<file path="config.mk">
export PLATFORM = asap7
export DESIGN_NAME = hdmi_pixel_inject_flat
export DESIGN_NICKNAME = d
export VERILOG_FILES = /design/src/rtl/hdmi_pixel_inject_if.sv /design/src/rtl/hdmi_pixel_inject.sv /design/src/flat_wrapper.sv
export SDC_FILE = /design/constraint.sdc
export NUM_CORES = 1
export LEC_CHECK = 0
export BUFFER_PORTS_ARGS = -buffer_cell BUFx4_ASAP7_75t_R
export CORE_MARGIN = 1
export CORE_UTILIZATION = 55
export CORNER = BC
export CTS_BUF_LIST = BUFx8_ASAP7_75t_R
export DETAILED_ROUTE_END_ITERATION = 7
export GPL_TIMING_DRIVEN = 0
export PLACE_DENSITY = 0.74
export SYNTH_ARGS = -nofsm -noshare
export SYNTH_HDL_FRONTEND = slang
export SYNTH_SLANG_ARGS = --single-unit
</file>
<file path="constraint.sdc">
# times in ps, capacitances in fF
create_clock -name i_clk -period 660 [get_ports i_clk]
set_input_delay 99 -clock i_clk [delete_from_list [all_inputs] [get_ports i_clk]]
set_output_delay 99 -clock i_clk [all_outputs]
set_load 1 [all_outputs]
</file>
<file path="src/rtl/hdmi_pixel_inject_if.sv">
// Wishbone register-bus bundle for the HDMI pixel injector.
// The master drives the strobes and write data; the slave returns ack, stall and read data.
interface hdmi_pixel_inject_if;
  logic        wb_cyc;
  logic        wb_stb;
  logic        wb_we;
  logic [1:0]  wb_addr;
  logic [31:0] wb_wdata;
  logic        wb_ack;
  logic        wb_stall;
  logic [31:0] wb_rdata;

  modport master (
    output wb_cyc, wb_stb, wb_we, wb_addr, wb_wdata,
    input  wb_ack, wb_stall, wb_rdata
  );

  modport slave (
    input  wb_cyc, wb_stb, wb_we, wb_addr, wb_wdata,
    output wb_ack, wb_stall, wb_rdata
  );
endinterface

</file>
<file path="src/rtl/hdmi_pixel_inject.sv">
// Replaces one pixel per frame on the HDMI path with a programmed {R,G,B} value,
// either once (armed one-shot) or every frame, under Wishbone control.
module hdmi_pixel_inject #(
  parameter int          CLKBITS        = 30,
  parameter int unsigned DEF_FRAME_CLKS = 2474999
) (
  input  logic             i_clk,
  input  logic             i_reset,
  input  logic [9:0]       i_hdmi_r,
  input  logic [9:0]       i_hdmi_g,
  input  logic [9:0]       i_hdmi_b,
  output logic [9:0]       o_hdmi_r,
  output logic [9:0]       o_hdmi_g,
  output logic [9:0]       o_hdmi_b,
  hdmi_pixel_inject_if.slave wb
);

  typedef enum logic [1:0] {
    ST_IDLE    = 2'd0,
    ST_ONESHOT = 2'd1,
    ST_PERSIST = 2'd2
  } state_t;

  localparam logic [CLKBITS-1:0] FRAME_RST = CLKBITS'(DEF_FRAME_CLKS);
  localparam logic [1:0] A_FRAME = 2'd0;
  localparam logic [1:0] A_POS   = 2'd1;
  localparam logic [1:0] A_VALUE = 2'd2;
  localparam logic [1:0] A_CTRL  = 2'd3;

  logic [CLKBITS-1:0] r_frame_clks;
  logic [CLKBITS-1:0] r_pixel_pos;
  logic [CLKBITS-1:0] r_counter;
  logic [29:0]        r_inj_val;
  logic [29:0]        r_pix;
  logic [15:0]        r_inj_count;
  state_t             r_state;
  state_t             w_state_next;

  logic        w_wr;
  logic        w_frame_wr;
  logic        w_pos_wr;
  logic        w_value_wr;
  logic        w_ctrl_wr;
  logic        w_zero_cnt;
  logic        w_clr_inj;
  logic        w_hit;
  logic [29:0] w_pix_in;
  logic [31:0] w_rd_mux;
  logic        w_unused;

  assign w_wr       = wb.wb_cyc && wb.wb_stb && wb.wb_we;
  assign w_frame_wr = w_wr && (wb.wb_addr == A_FRAME);
  assign w_pos_wr   = w_wr && (wb.wb_addr == A_POS);
  assign w_value_wr = w_wr && (wb.wb_addr == A_VALUE);
  assign w_ctrl_wr  = w_wr && (wb.wb_addr == A_CTRL);
  assign w_zero_cnt = w_ctrl_wr && wb.wb_wdata[3];
  assign w_clr_inj  = w_ctrl_wr && wb.wb_wdata[2];

  // Hit uses only registered state, so any same-cycle write takes effect next clock.
  assign w_hit = (r_state != ST_IDLE) && (r_counter == r_pixel_pos);

  always_ff @(posedge i_clk or posedge i_reset) begin
    if (i_reset) begin
      r_frame_clks <= FRAME_RST;
      r_pixel_pos  <= '0;
      r_inj_val    <= '0;
    end else begin
      if (w_frame_wr) r_frame_clks <= wb.wb_wdata[CLKBITS-1:0];
      if (w_pos_wr)   r_pixel_pos  <= wb.wb_wdata[CLKBITS-1:0];
      if (w_value_wr) r_inj_val    <= wb.wb_wdata[29:0];
    end
  end

  // The >= compare (rather than ==) makes a shortened frame wrap immediately.
  always_ff @(posedge i_clk or posedge i_reset) begin
    if (i_reset) begin
      r_counter <= '0;
    end else if (w_zero_cnt) begin
      r_counter <= '0;
    end else if (r_counter < r_frame_clks) begin
      r_counter <= r_counter + 1'b1;
    end else begin
      r_counter <= '0;
    end
  end

  always_ff @(posedge i_clk or posedge i_reset) begin
    if (i_reset) begin
      r_inj_count <= '0;
    end else if (w_clr_inj) begin
      r_inj_count <= '0;
    end else if (w_hit && (r_inj_count != 16'hffff)) begin
      r_inj_count <= r_inj_count + 16'd1;
    end
  end

  always_ff @(posedge i_clk or posedge i_reset) begin
    if (i_reset) begin
      r_state <= ST_IDLE;
    end else begin
      r_state <= w_state_next;
    end
  end

  always_comb begin
    w_state_next = r_state;
    if ((r_state == ST_ONESHOT) && w_hit) begin
      w_state_next = ST_IDLE;
    end
    if (w_ctrl_wr) begin
      if (wb.wb_wdata[0]) begin
        w_state_next = ST_PERSIST;
      end else if (wb.wb_wdata[1]) begin
        w_state_next = ST_ONESHOT;
      end else begin
        w_state_next = ST_IDLE;
      end
    end
  end

  assign w_pix_in = {i_hdmi_r, i_hdmi_g, i_hdmi_b};

  for (genvar gi = 0; gi < 3; gi++) begin : g_chan
    always_ff @(posedge i_clk or posedge i_reset) begin
      if (i_reset) begin
        r_pix[gi*10 +: 10] <= '0;
      end else if (w_hit) begin
        r_pix[gi*10 +: 10] <= r_inj_val[gi*10 +: 10];
      end else begin
        r_pix[gi*10 +: 10] <= w_pix_in[gi*10 +: 10];
      end
    end
  end

  assign {o_hdmi_r, o_hdmi_g, o_hdmi_b} = r_pix;

  always_comb begin
    w_rd_mux = '0;
    case (wb.wb_addr)
      A_FRAME: w_rd_mux = 32'(r_frame_clks);
      A_POS:   w_rd_mux = 32'(r_pixel_pos);
      A_VALUE: w_rd_mux = {2'b00, r_inj_val};
      A_CTRL:  w_rd_mux = {(r_state == ST_ONESHOT), (r_state == ST_PERSIST), 14'h0, r_inj_count};
      default: w_rd_mux = '0;
    endcase
  end

  // Read data is sampled every clock regardless of strobe; a read that coincides with a write sees the old value.
  always_ff @(posedge i_clk or posedge i_reset) begin
    if (i_reset) begin
      wb.wb_ack   <= 1'b0;
      wb.wb_rdata <= '0;
    end else begin
      wb.wb_ack   <= wb.wb_stb;
      wb.wb_rdata <= w_rd_mux;
    end
  end

  assign wb.wb_stall = 1'b0;
  assign w_unused    = &{1'b0, wb.wb_wdata[31:30]};

endmodule

</file>
<file path="src/flat_wrapper.sv">
// flat-port wrapper written by rule: the top's interface ports become plain ports
module hdmi_pixel_inject_flat 
#(
  parameter int          CLKBITS        = 30,
  parameter int unsigned DEF_FRAME_CLKS = 2474999
)
  (i_clk, i_reset, i_hdmi_r, i_hdmi_g, i_hdmi_b, o_hdmi_r, o_hdmi_g, o_hdmi_b, wb_wb_cyc, wb_wb_stb, wb_wb_we, wb_wb_addr, wb_wb_wdata, wb_wb_ack, wb_wb_stall, wb_wb_rdata);
  hdmi_pixel_inject_if wb_i ();
  input  logic i_clk;
  input  logic i_reset;
  input  logic [9:0] i_hdmi_r;
  input  logic [9:0] i_hdmi_g;
  input  logic [9:0] i_hdmi_b;
  output logic [9:0] o_hdmi_r;
  output logic [9:0] o_hdmi_g;
  output logic [9:0] o_hdmi_b;
  input wire logic [$bits(wb_i.wb_cyc)-1:0] wb_wb_cyc;
  input wire logic [$bits(wb_i.wb_stb)-1:0] wb_wb_stb;
  input wire logic [$bits(wb_i.wb_we)-1:0] wb_wb_we;
  input wire logic [$bits(wb_i.wb_addr)-1:0] wb_wb_addr;
  input wire logic [$bits(wb_i.wb_wdata)-1:0] wb_wb_wdata;
  output wire logic [$bits(wb_i.wb_ack)-1:0] wb_wb_ack;
  output wire logic [$bits(wb_i.wb_stall)-1:0] wb_wb_stall;
  output wire logic [$bits(wb_i.wb_rdata)-1:0] wb_wb_rdata;
  assign wb_i.wb_cyc = wb_wb_cyc;
  assign wb_i.wb_stb = wb_wb_stb;
  assign wb_i.wb_we = wb_wb_we;
  assign wb_i.wb_addr = wb_wb_addr;
  assign wb_i.wb_wdata = wb_wb_wdata;
  assign wb_wb_ack = wb_i.wb_ack;
  assign wb_wb_stall = wb_i.wb_stall;
  assign wb_wb_rdata = wb_i.wb_rdata;
  hdmi_pixel_inject #(.CLKBITS(CLKBITS), .DEF_FRAME_CLKS(DEF_FRAME_CLKS)) u_core (.i_clk(i_clk), .i_reset(i_reset), .i_hdmi_r(i_hdmi_r), .i_hdmi_g(i_hdmi_g), .i_hdmi_b(i_hdmi_b), .o_hdmi_r(o_hdmi_r), .o_hdmi_g(o_hdmi_g), .o_hdmi_b(o_hdmi_b), .wb(wb_i));
endmodule
</file>
==> impl_metrics.ini, run 1 <==
[setup_path]
critical_path.slowest_cell = DFFASRHQNx1
cp_num_buf_inv = 2
r2r_setup_slack_ps = 332
critPathTopFamily = simple AND/OR/NAND/NOR gates
timing.rr.start = u_core.r_counter[25]
timing.rr.end = u_core.r_inj_count[15]
crit_arrival_ps = 373
startpoint_type = register
path_cells = XOR2x2, OR4x1, OR5x1, OR5x1, OR4x1, BUFx2, BUFx2, OAI21x1, AND2x2
cp-startpoint = u_core.r_counter[25]
crit_end = u_core.r_inj_count[15]
cp.required_ps = 705
path_max_fanout = 10
critPathKind = reg2reg
end_kind = register
critPathMaxStageDelay_ps = 56
rr_worst_depth = 9
path_depth = 9

[sta]
max_freq_mhz = 3051
period_share = 0.4965
finalCriticalPeriod_ps = 327.7
max_slew_margin = 0.5337
maxSlewViolCount = 0
worst_pin_slew_ps = 149.2
setup_viol = 0
finalHoldViolations = 0
holdWs_ps = 39.96
rsz0062_at_grt = false
fin_skew_ps = 4.984

[synthesis]
syn_area_per_cell_sq_um = 0.1509
ys_ff_latch = 201
syn_inst = 994
ys_seq_area_frac = 0.5079
yosys_warnings = 1
yosysUniqueCellTypes = 41
netlist_area_sq_um = 150.0

[clock_tree]
cts_root_buf = BUFx8
clock-sinks = 201
ctsHtreeMaxLevel = 1
path_clk_slew_ps = 12
holdBufCountCts = 0
cts_tree = done
numCtsBuffers = 23
cts_setup_buffers = 0
clockBufferDepth = 3
clkLatencyLatePin_ps = 62
ctsResizeCount = 0

[die]
rows = 60
fp.dieH_microns = 18.52
core_area_sq_um = 266.8
initial_utilization = 0.5623
die_x_microns = 18.52
die-area_sq_um = 342.8
io_pins = 133

[run_status]
status = complete, no violations

[grt]
gr-usage-all-layers = 0.1161
grt_pass1_wl_microns = 5112
grt_max_degree = 60
gr-total-overflow = 0
grt_pass1_vias = 9479

[detailed_routing]
vias = 10400
drtIter0Drc = 282
wirelength_microns = 3321
avgViaCountPerCell = 7.010
routedWlPerCell_microns = 2.238
drc = 0
drtAntennaViolNets = 0
drt_pass1_iterations = 6

[placed_design]
place.gp.congestion = 0.5882
dp.cells = 1444
port_buffers = 127
post-dp-hpwl_microns = 2565

[finish]
drive_above_1_share = 0.3314
area_delta_synth_final_pct = 21.36
nNetsFinal = 1418
final_cells = 1484
final_cell_mix = DFFASRHQNx1 (201), TIEHIx1 (201), BUFx4 (127)
n_antenna_cell = 0
fillers = 1466

[power]
leakage_nw = 92.23
vdd_drop_max_uv = 3718
power.density_nw_per_um2 = 6922

[run]
drv_cap = 0

[hold_path]
min_path_type = reg2reg
-- how the worst min path moves through the flow --
stage                            from                endpoint  slack [ps]  cells past startpoint
floorplan           u_core.r_state[1]  u_core.wb.wb_rdata[31]          39                      1
finish              u_core.r_state[1]  u_core.wb.wb_rdata[31]          40                      1
detailed placement  u_core.r_state[1]  u_core.wb.wb_rdata[31]          42                      1
global placement    u_core.r_state[1]  u_core.wb.wb_rdata[31]          40                      1
CTS                 u_core.r_state[1]  u_core.wb.wb_rdata[31]          40                      1
global route                wb_wb_stb        u_core.wb.wb_ack          40                      1
-- registers in the layout, summed over array words and instances (netlist names) --
register,flops
u_core.wb.wb_rdata,32
u_core.r_counter,30
u_core.r_frame_clks,30
u_core.r_inj_val,30
u_core.r_pixel_pos,30
u_core.r_inj_count,16
u_core.o_hdmi_b,10
u_core.o_hdmi_g,10
u_core.o_hdmi_r,10
u_core.r_state,2
u_core.wb.wb_ack,1
-- stage by stage --
step | power [mW] | TNS, ps | cell area, sq um | setup slack [ps] | util
floorplan | 0.8136 | 0 | 158.8 | 25.70 | -
global placement | 0.8936 | -1720 | 175.2 | -135.3 | 0.6568
detailed placement | 0.8915 | 0 | 176.2 | 330.8 | 0.6605
CTS | 1.260 | 0 | 182.1 | 333.2 | 0.6824
global route | 1.294 | 0 | 182.1 | 325.3 | 0.6824
finish | 1.260 | 0 | 182.1 | 332.3 | 0.6824
-- kinds of logic after synthesis --
group | after synthesis | synth area share
xor+xnor | 43 | 0.04616
simple gates | 291 | 0.1746
flops | 201 | 0.5079
compound gates | 276 | 0.2032
buf+inv | 178 | 0.06492
fa+ha+maj | 3 | 0.002624
other cells | 2 | 0.0005831
-- power breakdown --
part           leakage [nW]  switching [mW]  internal (mW)
Sequential             23.6          0.0766          0.468
Clock                  4.90           0.160          0.214
Combinational          63.7           0.140          0.202
Total                  92.2           0.377          0.884
-- synth_stat cells --
cell type	n	area (sq um)
OAI22x1	20	2.916
AND4x1	4	0.4082
OA211x2	27	3.149
NAND2x1	120	10.50
AO21x1	64	5.599
AOI21x1	6	0.6998
OR3x1	20	1.750
NOR2x1	32	2.799
BUFx3	2	0.1750
BUFx2	58	4.228
OR4x1	10	1.021
OA21x2	91	9.287
MAJx2	3	0.3937
AO221x1	3	0.4374
AO222x2	1	0.1750
XNOR2x2	15	2.406
BUFx6f	1	0.1458
OR3x4	2	0.2624
OR2x2	22	1.925
OA221x2	1	0.2333
AO22x1	14	1.837
OA222x2	1	0.1750
OAI21x1	39	4.549
AND3x1	40	3.499
OR5x1	5	0.5832
AND2x2	25	2.187
TIELOx1	1	0.04374
OR2x4	3	0.3499
INVx1	116	5.074
DFFASRHQNx1	201	76.20
OR5x2	2	0.2624
AND2x4	1	0.1458
XNOR2x1	2	0.3499
OA22x2	1	0.1458
OR3x2	5	0.5103
AOI221x1	1	0.2041
XOR2x2	26	4.170
AOI22x1	5	0.7290
TIEHIx1	1	0.04374
AOI211x1	2	0.3499
BUFx4f	1	0.1166
-- routing by layer --
layer  GRT usage  routed length, microns
M5       0.02641                     125
M2        0.2851                    1190
M4       0.02262                     371
M3        0.2367                    1634
M6             0                       0
M7             0                       0
-- layout make-up --
class / instances / area [sq um] / area share
clock buffer: 31 / 5.424 / 0.02979
tap: 120 / 3.499 / 0.01922
multi-input combinational: 613 / 64.01 / 0.3515
tie: 202 / 8.835 / 0.04853
timing repair buffer: 130 / 13.92 / 0.07647
sequential: 201 / 76.20 / 0.4185
buffer: 62 / 4.666 / 0.02562
clock inverter: 9 / 0.4228 / 0.002322
inverter: 116 / 5.103 / 0.02803
No activity file was read; power rests on OpenSTA's default activity.
==> run 2: changes to the inputs <==
--- a/config.mk
+++ b/config.mk
@@ -5,6 +5,7 @@
 export SDC_FILE = /design/constraint.sdc
 export NUM_CORES = 1
 export LEC_CHECK = 0
+export ABC_AREA = 1
 export BUFFER_PORTS_ARGS = -buffer_cell BUFx4_ASAP7_75t_R
 export CORE_MARGIN = 1
 export CORE_UTILIZATION = 55
==> constraint.sdc (replaced) <==
# times in ps, capacitances in fF
create_clock -name i_clk -period 330 [get_ports i_clk]
set_input_delay 49.5 -clock i_clk [delete_from_list [all_inputs] [get_ports i_clk]]
set_output_delay 49.5 -clock i_clk [all_outputs]
set_load 1 [all_outputs]
==> run 2 against run 1 <==
Compared with the run above:
- register-to-register slack lost 260 ps
- combinational power grew 140%
- utilization shrank 1.7 points
- critical path depth grew 3
==> impl_metrics.ini, run 2 <==
[run_status]
status = complete, no violations

[finish]
post-route-util = 0.6652
regMostFlops = u_core.wb.wb_rdata
drive_above_1_share = 0.2064
nNetsFinal = 1680
stdcell_area_sq_um = 201.1
largest_reg_flops = 32
layout_commonest_cell = NOR2x1
final_cell_mix = NOR2x1 (242), INVx1 (240), DFFASRHQNx1 (201), TIEHIx1 (201), AO21x1 (149)
n_antenna_cell = 0
area_delta_synth_final_pct = 18.92

[detailed_routing]
wirelength_microns = 3748
routed.top_layer = M5
drtIter0Drc = 235
avgViaCountPerCell = 6.765
route.m4.wl_microns = 481
drc = 0
routedWlPerCell_microns = 2.134
drt_pass1_iterations = 4
wl_m3_microns = 1751
vias = 11880
drtAntennaViolNets = 0
wl_m2_microns = 1456

[synthesis]
synth.most_common_cell = NOR2x1
ys_ff_latch = 201
yosys_warnings = 1
synth_top_area_cell = DFFASRHQNx1
ys_async_sr_fraction = 1.000
netlist_area_sq_um = 169.1
ys_seq_area_frac = 0.4506
ys_top_cells_by_area = DFFASRHQNx1 (45%), NOR2x1 (13%), AO21x1 (7.7%)
yosysUniqueCellTypes = 39
synth_ff_type = DFFASRHQNx1
yosys-top-cells-count = NOR2x1 (242), INVx1 (234), DFFASRHQNx1 (201)
syn_inst = 1253
syn_area_per_cell_sq_um = 0.1350
yosys.area.top_type_share = 0.4506

[sta]
worst_pin_slew_ps = 130.9
finalHoldViolations = 0
setup_viol = 0
finalCriticalPeriod_ps = 257.7
max_freq_mhz = 3881
max_slew_margin = 0.5909
fin_skew_ps = 5.234
maxSlewViolCount = 0
setup_slack_ps = 72.33
rsz0062_at_grt = false
period_share = 0.7808

[hold_path]
min_path_type = in2reg

[clock_tree]
cts_setup_buffers = 0
clock-sinks = 201
cts_root_buf = BUFx8
clockBufferDepth = 3
ctsResizeCount = 0
path_clk_slew_ps = 12
clkLatencyLatePin_ps = 62
numCtsBuffers = 24
ctsHtreeMaxLevel = 1
cts_tree = done
holdBufCountCts = 1

[power]
power.density_nw_per_um2 = 12630
leakage_nw = 96.76
vdd_drop_max_uv = 3687
p_total_mw = 2.541

[die]
die-area_sq_um = 381.6
initial_utilization = 0.5594
core_area_sq_um = 302.3
rows = 64
die_x_microns = 19.54
io_pins = 133
fp.dieH_microns = 19.54

[setup_path]
path_cells = INVx1, NOR2x1, NOR2x1, NAND2x1, NOR2x1, NAND2x1, NOR2x1, NAND2x2, AOI21x1, BUFx6f, OAI21x1, NAND2x1
path_max_fanout = 10
critical_path.slowest_cell = DFFASRHQNx1
critPathMaxStageDelay_ps = 59
critPathTopFamily = simple AND/OR/NAND/NOR gates
critPathKind = reg2reg
cp.required_ps = 377
end_kind = register
startpoint_type = register
cp_num_buf_inv = 2
crit_arrival_ps = 304
cp_common_cell = NOR2x1

[grt]
gr-usage-all-layers = 0.1185
grt_pass1_wl_microns = 5728
grt_pass1_vias = 10370
gr-total-overflow = 0
grt_max_degree = 70

[placed_design]
postPlaceCellArea_sq_um = 195.4
port_buffers = 129
post-dp-hpwl_microns = 2938
place.gp.congestion = 0.6089
dp_slack_ps = 71.92

[run]
drv_cap = 0
run 2: cell types whose count changed after synthesis, sizes merged, moves of 26 or more:
cell   change
AO21      +85
INV      +134
NOR2     +213
OA21      -88
OA211     -26
OR3       -27
run 2: layout make-up:
type	count	area (sq um)
Clock buffer	27	4.724
Inverter	250	11.27
Tap cell	128	3.732
Fill cell	1691	101.2
Buffer	58	4.797
Clock inverter	16	0.8748
Tie cell	202	8.835
Timing Repair Buffer	132	13.88
Multi-Input combinational cell	742	76.81
Sequential cell	201	76.20
run 2: path summary, 6_finish.rpt:
path	slack (ps)	cells after the start	startpoint	to
min in group asynchronous	11	2	i_reset	u_core.o_hdmi_b[6]
worst max-delay path	72	12	u_core.r_counter[0]	u_core.r_inj_count[11]
max in group asynchronous	193	3	i_reset	u_core.r_frame_clks[18]
worst max register to register	72	12	u_core.r_counter[0]	u_core.r_inj_count[11]
worst min-delay path	5	2	wb_wb_stb	u_core.wb.wb_ack
worst min register to register	39	1	u_core.r_inj_count[14]	u_core.r_inj_count[14]
run 2: cell families after synthesis:
family	after synthesis	synth area share
buffers and inverters	308	0.09475
AOI/OAI and AO/OA	268	0.1687
DFF	201	0.4506
other	2	0.0005173
adders and majority gates	12	0.009311
xor gates and xnor gates	49	0.04664
and+or+nand+nor	413	0.2295
run 2: power breakdown:
part           leakage, nW  total, mW  internal [mW]  switching (mW)
sequential            22.1       1.01          0.881           0.134
combinational         70.0      0.808          0.388           0.420
clock                 4.57      0.719          0.382           0.337
run 2: stage by stage:
step / setup TNS [ps] / hold WS, ps / cells
CTS: 0 / 2.816 / 1756
detailed placement: 0 / 39.17 / 1712
global route: 0 / 2.347 / 1756
finish: 0 / 5.344 / 1756
global placement: -1113 / 37.94 / 1710
floorplan: 0 / 36.84 / 1453
run 2: layer usage:
| layer | vias to the layer above | GRT usage |
|---|---|---|
| M1 | 4390 | - |
| M2 | 6542 | 0.3116 |
| M3 | 885 | 0.2279 |
| M4 | 63 | 0.02890 |
| M5 | 0 | 0.01413 |
| M6 | 0 | 0 |
| M7 | - | 0 |
run 2: worst reg2reg max path: stages (launching register included):
cell,delay (ps)
DFFASRHQNx1,59
INVx1,25
NOR2x1,13
NOR2x1,13
NAND2x1,9
NOR2x1,9
NAND2x1,9
NOR2x1,12
NAND2x2,15
AOI21x1,30
BUFx6f,25
OAI21x1,13
NAND2x1,12
==> run 3: changes to the inputs <==
--- a/config.mk
+++ b/config.mk
@@ -5,7 +5,7 @@
 export SDC_FILE = /design/constraint.sdc
 export NUM_CORES = 1
 export LEC_CHECK = 0
-export ABC_AREA = 1
+export ABC_AREA = 0
 export BUFFER_PORTS_ARGS = -buffer_cell BUFx4_ASAP7_75t_R
 export CORE_MARGIN = 1
 export CORE_UTILIZATION = 55
@@ -13,7 +13,7 @@
 export CTS_BUF_LIST = BUFx8_ASAP7_75t_R
 export DETAILED_ROUTE_END_ITERATION = 7
 export GPL_TIMING_DRIVEN = 0
-export PLACE_DENSITY = 0.74
+export PLACE_DENSITY = 0.77
 export SYNTH_ARGS = -nofsm -noshare
 export SYNTH_HDL_FRONTEND = slang
 export SYNTH_SLANG_ARGS = --single-unit
==> constraint.sdc (replaced) <==
# times in ps, capacitances in fF
create_clock -name i_clk -period 230 [get_ports i_clk]
set_input_delay 34.5 -clock i_clk [delete_from_list [all_inputs] [get_ports i_clk]]
set_output_delay 34.5 -clock i_clk [all_outputs]
set_load 1 [all_outputs]
==> run 3 against run 2 <==
Compared with the run above:
- the run now ends with setup timing unresolved
- first-iteration DRC count up 39%
- via count down 6.5%
- register-to-register slack worse by 140 ps
==> impl_metrics.ini, run 3 (synthesis results as in run 1) <==
[run_status]
status = finished, violations left
violations = setup timing

[setup_path]
path_max_fanout = 7
crit_arrival_ps = 343
critPathMaxStageDelay_ps = 40
critical_path.slowest_cell = OR5x1
critPathKind = reg2reg
path_cells = BUFx3, XOR2x2, OR4x1, OR5x1, OR5x1, OR4x2, OR5x1, XOR2x2, AND2x2
startpoint_type = register
cp_common_cell = OR5x1
timing.rr.end = u_core.r_inj_count[3]
r2r_setup_slack_ps = -66
end_kind = register
cp.required_ps = 277
timing.rr.start = u_core.r_counter[0]
rr_worst_depth = 9

[die]
fp.dieH_microns = 18.52
die_x_microns = 18.52
die-area_sq_um = 342.8
io_pins = 133
rows = 60
core_area_sq_um = 266.8
initial_utilization = 0.5623

[power]
seqPwrFrac = 0.432
power.density_nw_per_um2 = 18890
switching_share = 0.3041
power_switching_mw = 1.106
vdd_drop_max_uv = 10410
clkPwrFrac = 0.283
comb_power_share = 0.285
power.internal_mw = 2.531
leakage_nw = 104.0

[clock_tree]
clockBufferDepth = 3
numCtsBuffers = 24
clkLatencyLatePin_ps = 61
clock-sinks = 201
cts_root_buf = BUFx8
path_clk_slew_ps = 11
cts_tree = done
ctsHtreeMaxLevel = 1

[finish]
final_cell_mix = DFFASRHQNx1 (201), TIEHIx1 (201), BUFx4 (127)
stdcell_area_sq_um = 192.6
register_area_sq_um = 76.20
fillers = 1329
drive_above_1_share = 0.3993
n_antenna_cell = 0
regMostFlops = u_core.wb.wb_rdata
multi_input_area_sq_um = 66.09
largest_reg_flops = 32
nNetsFinal = 1520
area_delta_synth_final_pct = 28.39

[placed_design]
dp_slack_ps = -87.70
port_buffers = 127
post-dp-hpwl_microns = 2545
place.gp.congestion = 0.5799
postPlaceCellArea_sq_um = 178.6

[detailed_routing]
drtIter0Drc = 326
route.m4.wl_microns = 403
drt_pass1_iterations = 6
vias = 11110
avgViaCountPerCell = 7.011
drc = 0
wl_m3_microns = 1714
wl_m2_microns = 1210
drtAntennaViolNets = 0
wirelength_microns = 3465
routedWlPerCell_microns = 2.186

[grt]
grt_pass1_vias = 9911
grt_max_degree = 76
grt_pass1_wl_microns = 5340
gr-usage-all-layers = 0.1215
gr-total-overflow = 0

[sta]
fin_skew_ps = 3.872
maxSlewViolCount = 0
finalHoldViolations = 0
max_freq_mhz = 3379
max_slew_margin = 0.5585
setup_viol = 77
setup_slack_ps = -65.92
rsz0062_at_grt = true
worst_pin_slew_ps = 141.3
finalCriticalPeriod_ps = 295.9
period_share = 1.287

[hold_path]
min_path_type = in2async

[run]
drv_cap = 0
run 3: changes by cell type in the layout (fill, tap and decap cells not counted), moves of 29 or more:
cell,before,now
BUFx2,40,112
AO21x1,149,64
BUFx3,12,41
NOR2x1,242,2
OA21x2,3,91
INVx1,240,125
run 3: metrics by stage:
step | power [mW] | hold WS [ps] | TNS, ps | std cells | utilization
2_1_floorplan | 2.335 | 24.53 | -2638 | 1194 | -
3_3_place_gp | 2.561 | 39.80 | -5163 | 1441 | 0.6668
3_5_place_dp | 2.571 | 40.63 | -4513 | 1443 | 0.6693
4_1_cts | 3.656 | 0.9263 | -3575 | 1580 | 0.7208
5_1_grt | 3.735 | 0.6996 | -4003 | 1585 | 0.7219
6_report | 3.638 | 2.380 | -3593 | 1585 | 0.7219
run 3: worst max-delay path by stage:
stage | depth (start not counted) | to | startpoint | slack, ps
4_1_cts | 9 | u_core.r_inj_count[3] | u_core.r_counter[0] | -65
2_1_floorplan | 9 | u_core.r_counter[29] | u_core.r_counter[0] | -74
3_3_place_gp | 9 | u_core.r_counter[29] | u_core.r_counter[0] | -86
5_1_grt | 9 | u_core.r_inj_count[3] | u_core.r_counter[0] | -72
6_report | 9 | u_core.r_inj_count[3] | u_core.r_counter[0] | -66
3_5_place_dp | 9 | u_core.r_counter[29] | u_core.r_counter[0] | -88
run 3: cell type report:
type / count / share of cell area
flip-flops and latches: 201 / 0.3956
clock inverters: 11 / 0.002498
clock buffers: 29 / 0.02634
inverters: 116 / 0.02664
plain buffers: 58 / 0.02657
well taps: 120 / 0.01817
multi-input cells: 613 / 0.3431
tie cells: 202 / 0.04587
repair buffers: 235 / 0.1152
run 3: power by group through the flow:
stage          Clock (mW)  Sequential (mW)  Combinational, mW
3_5_place_dp            0             1.60              0.975
4_1_cts              1.04             1.57               1.05
6_report             1.03             1.57               1.04
2_1_floorplan           0             1.56              0.778
3_3_place_gp            0             1.60              0.959
5_1_grt              1.08             1.58               1.08
run 3: per-layer routing:
layer  track usage  share of wire  vias up
M7               0              0        -
M6               0              0        0
M4         0.02205           0.12      129
M2          0.2986           0.35     6104
M3          0.2483           0.49      874
M5         0.02805          0.039        0
M1               -              -     4005
run 3: repair_timing:
item | CTS | global route
cloned | 3 | 1
hold buffers | 63 | 0
setup buffers | 31 | 10
gates resized for setup | 17 | 3
hold endpoints to repair | 123 | 0
endpoints found under the setup margin | 77 | 77
pin swaps | 24 | 23
run 3: worst max-delay path: cells and delay by family (launching register included):
kind / cells / cell delay (ps)
flip-flops: 1 / 38
buffers and inverters: 1 / 17
AND/OR/NAND/NOR: 6 / 175
XOR/XNOR: 2 / 47
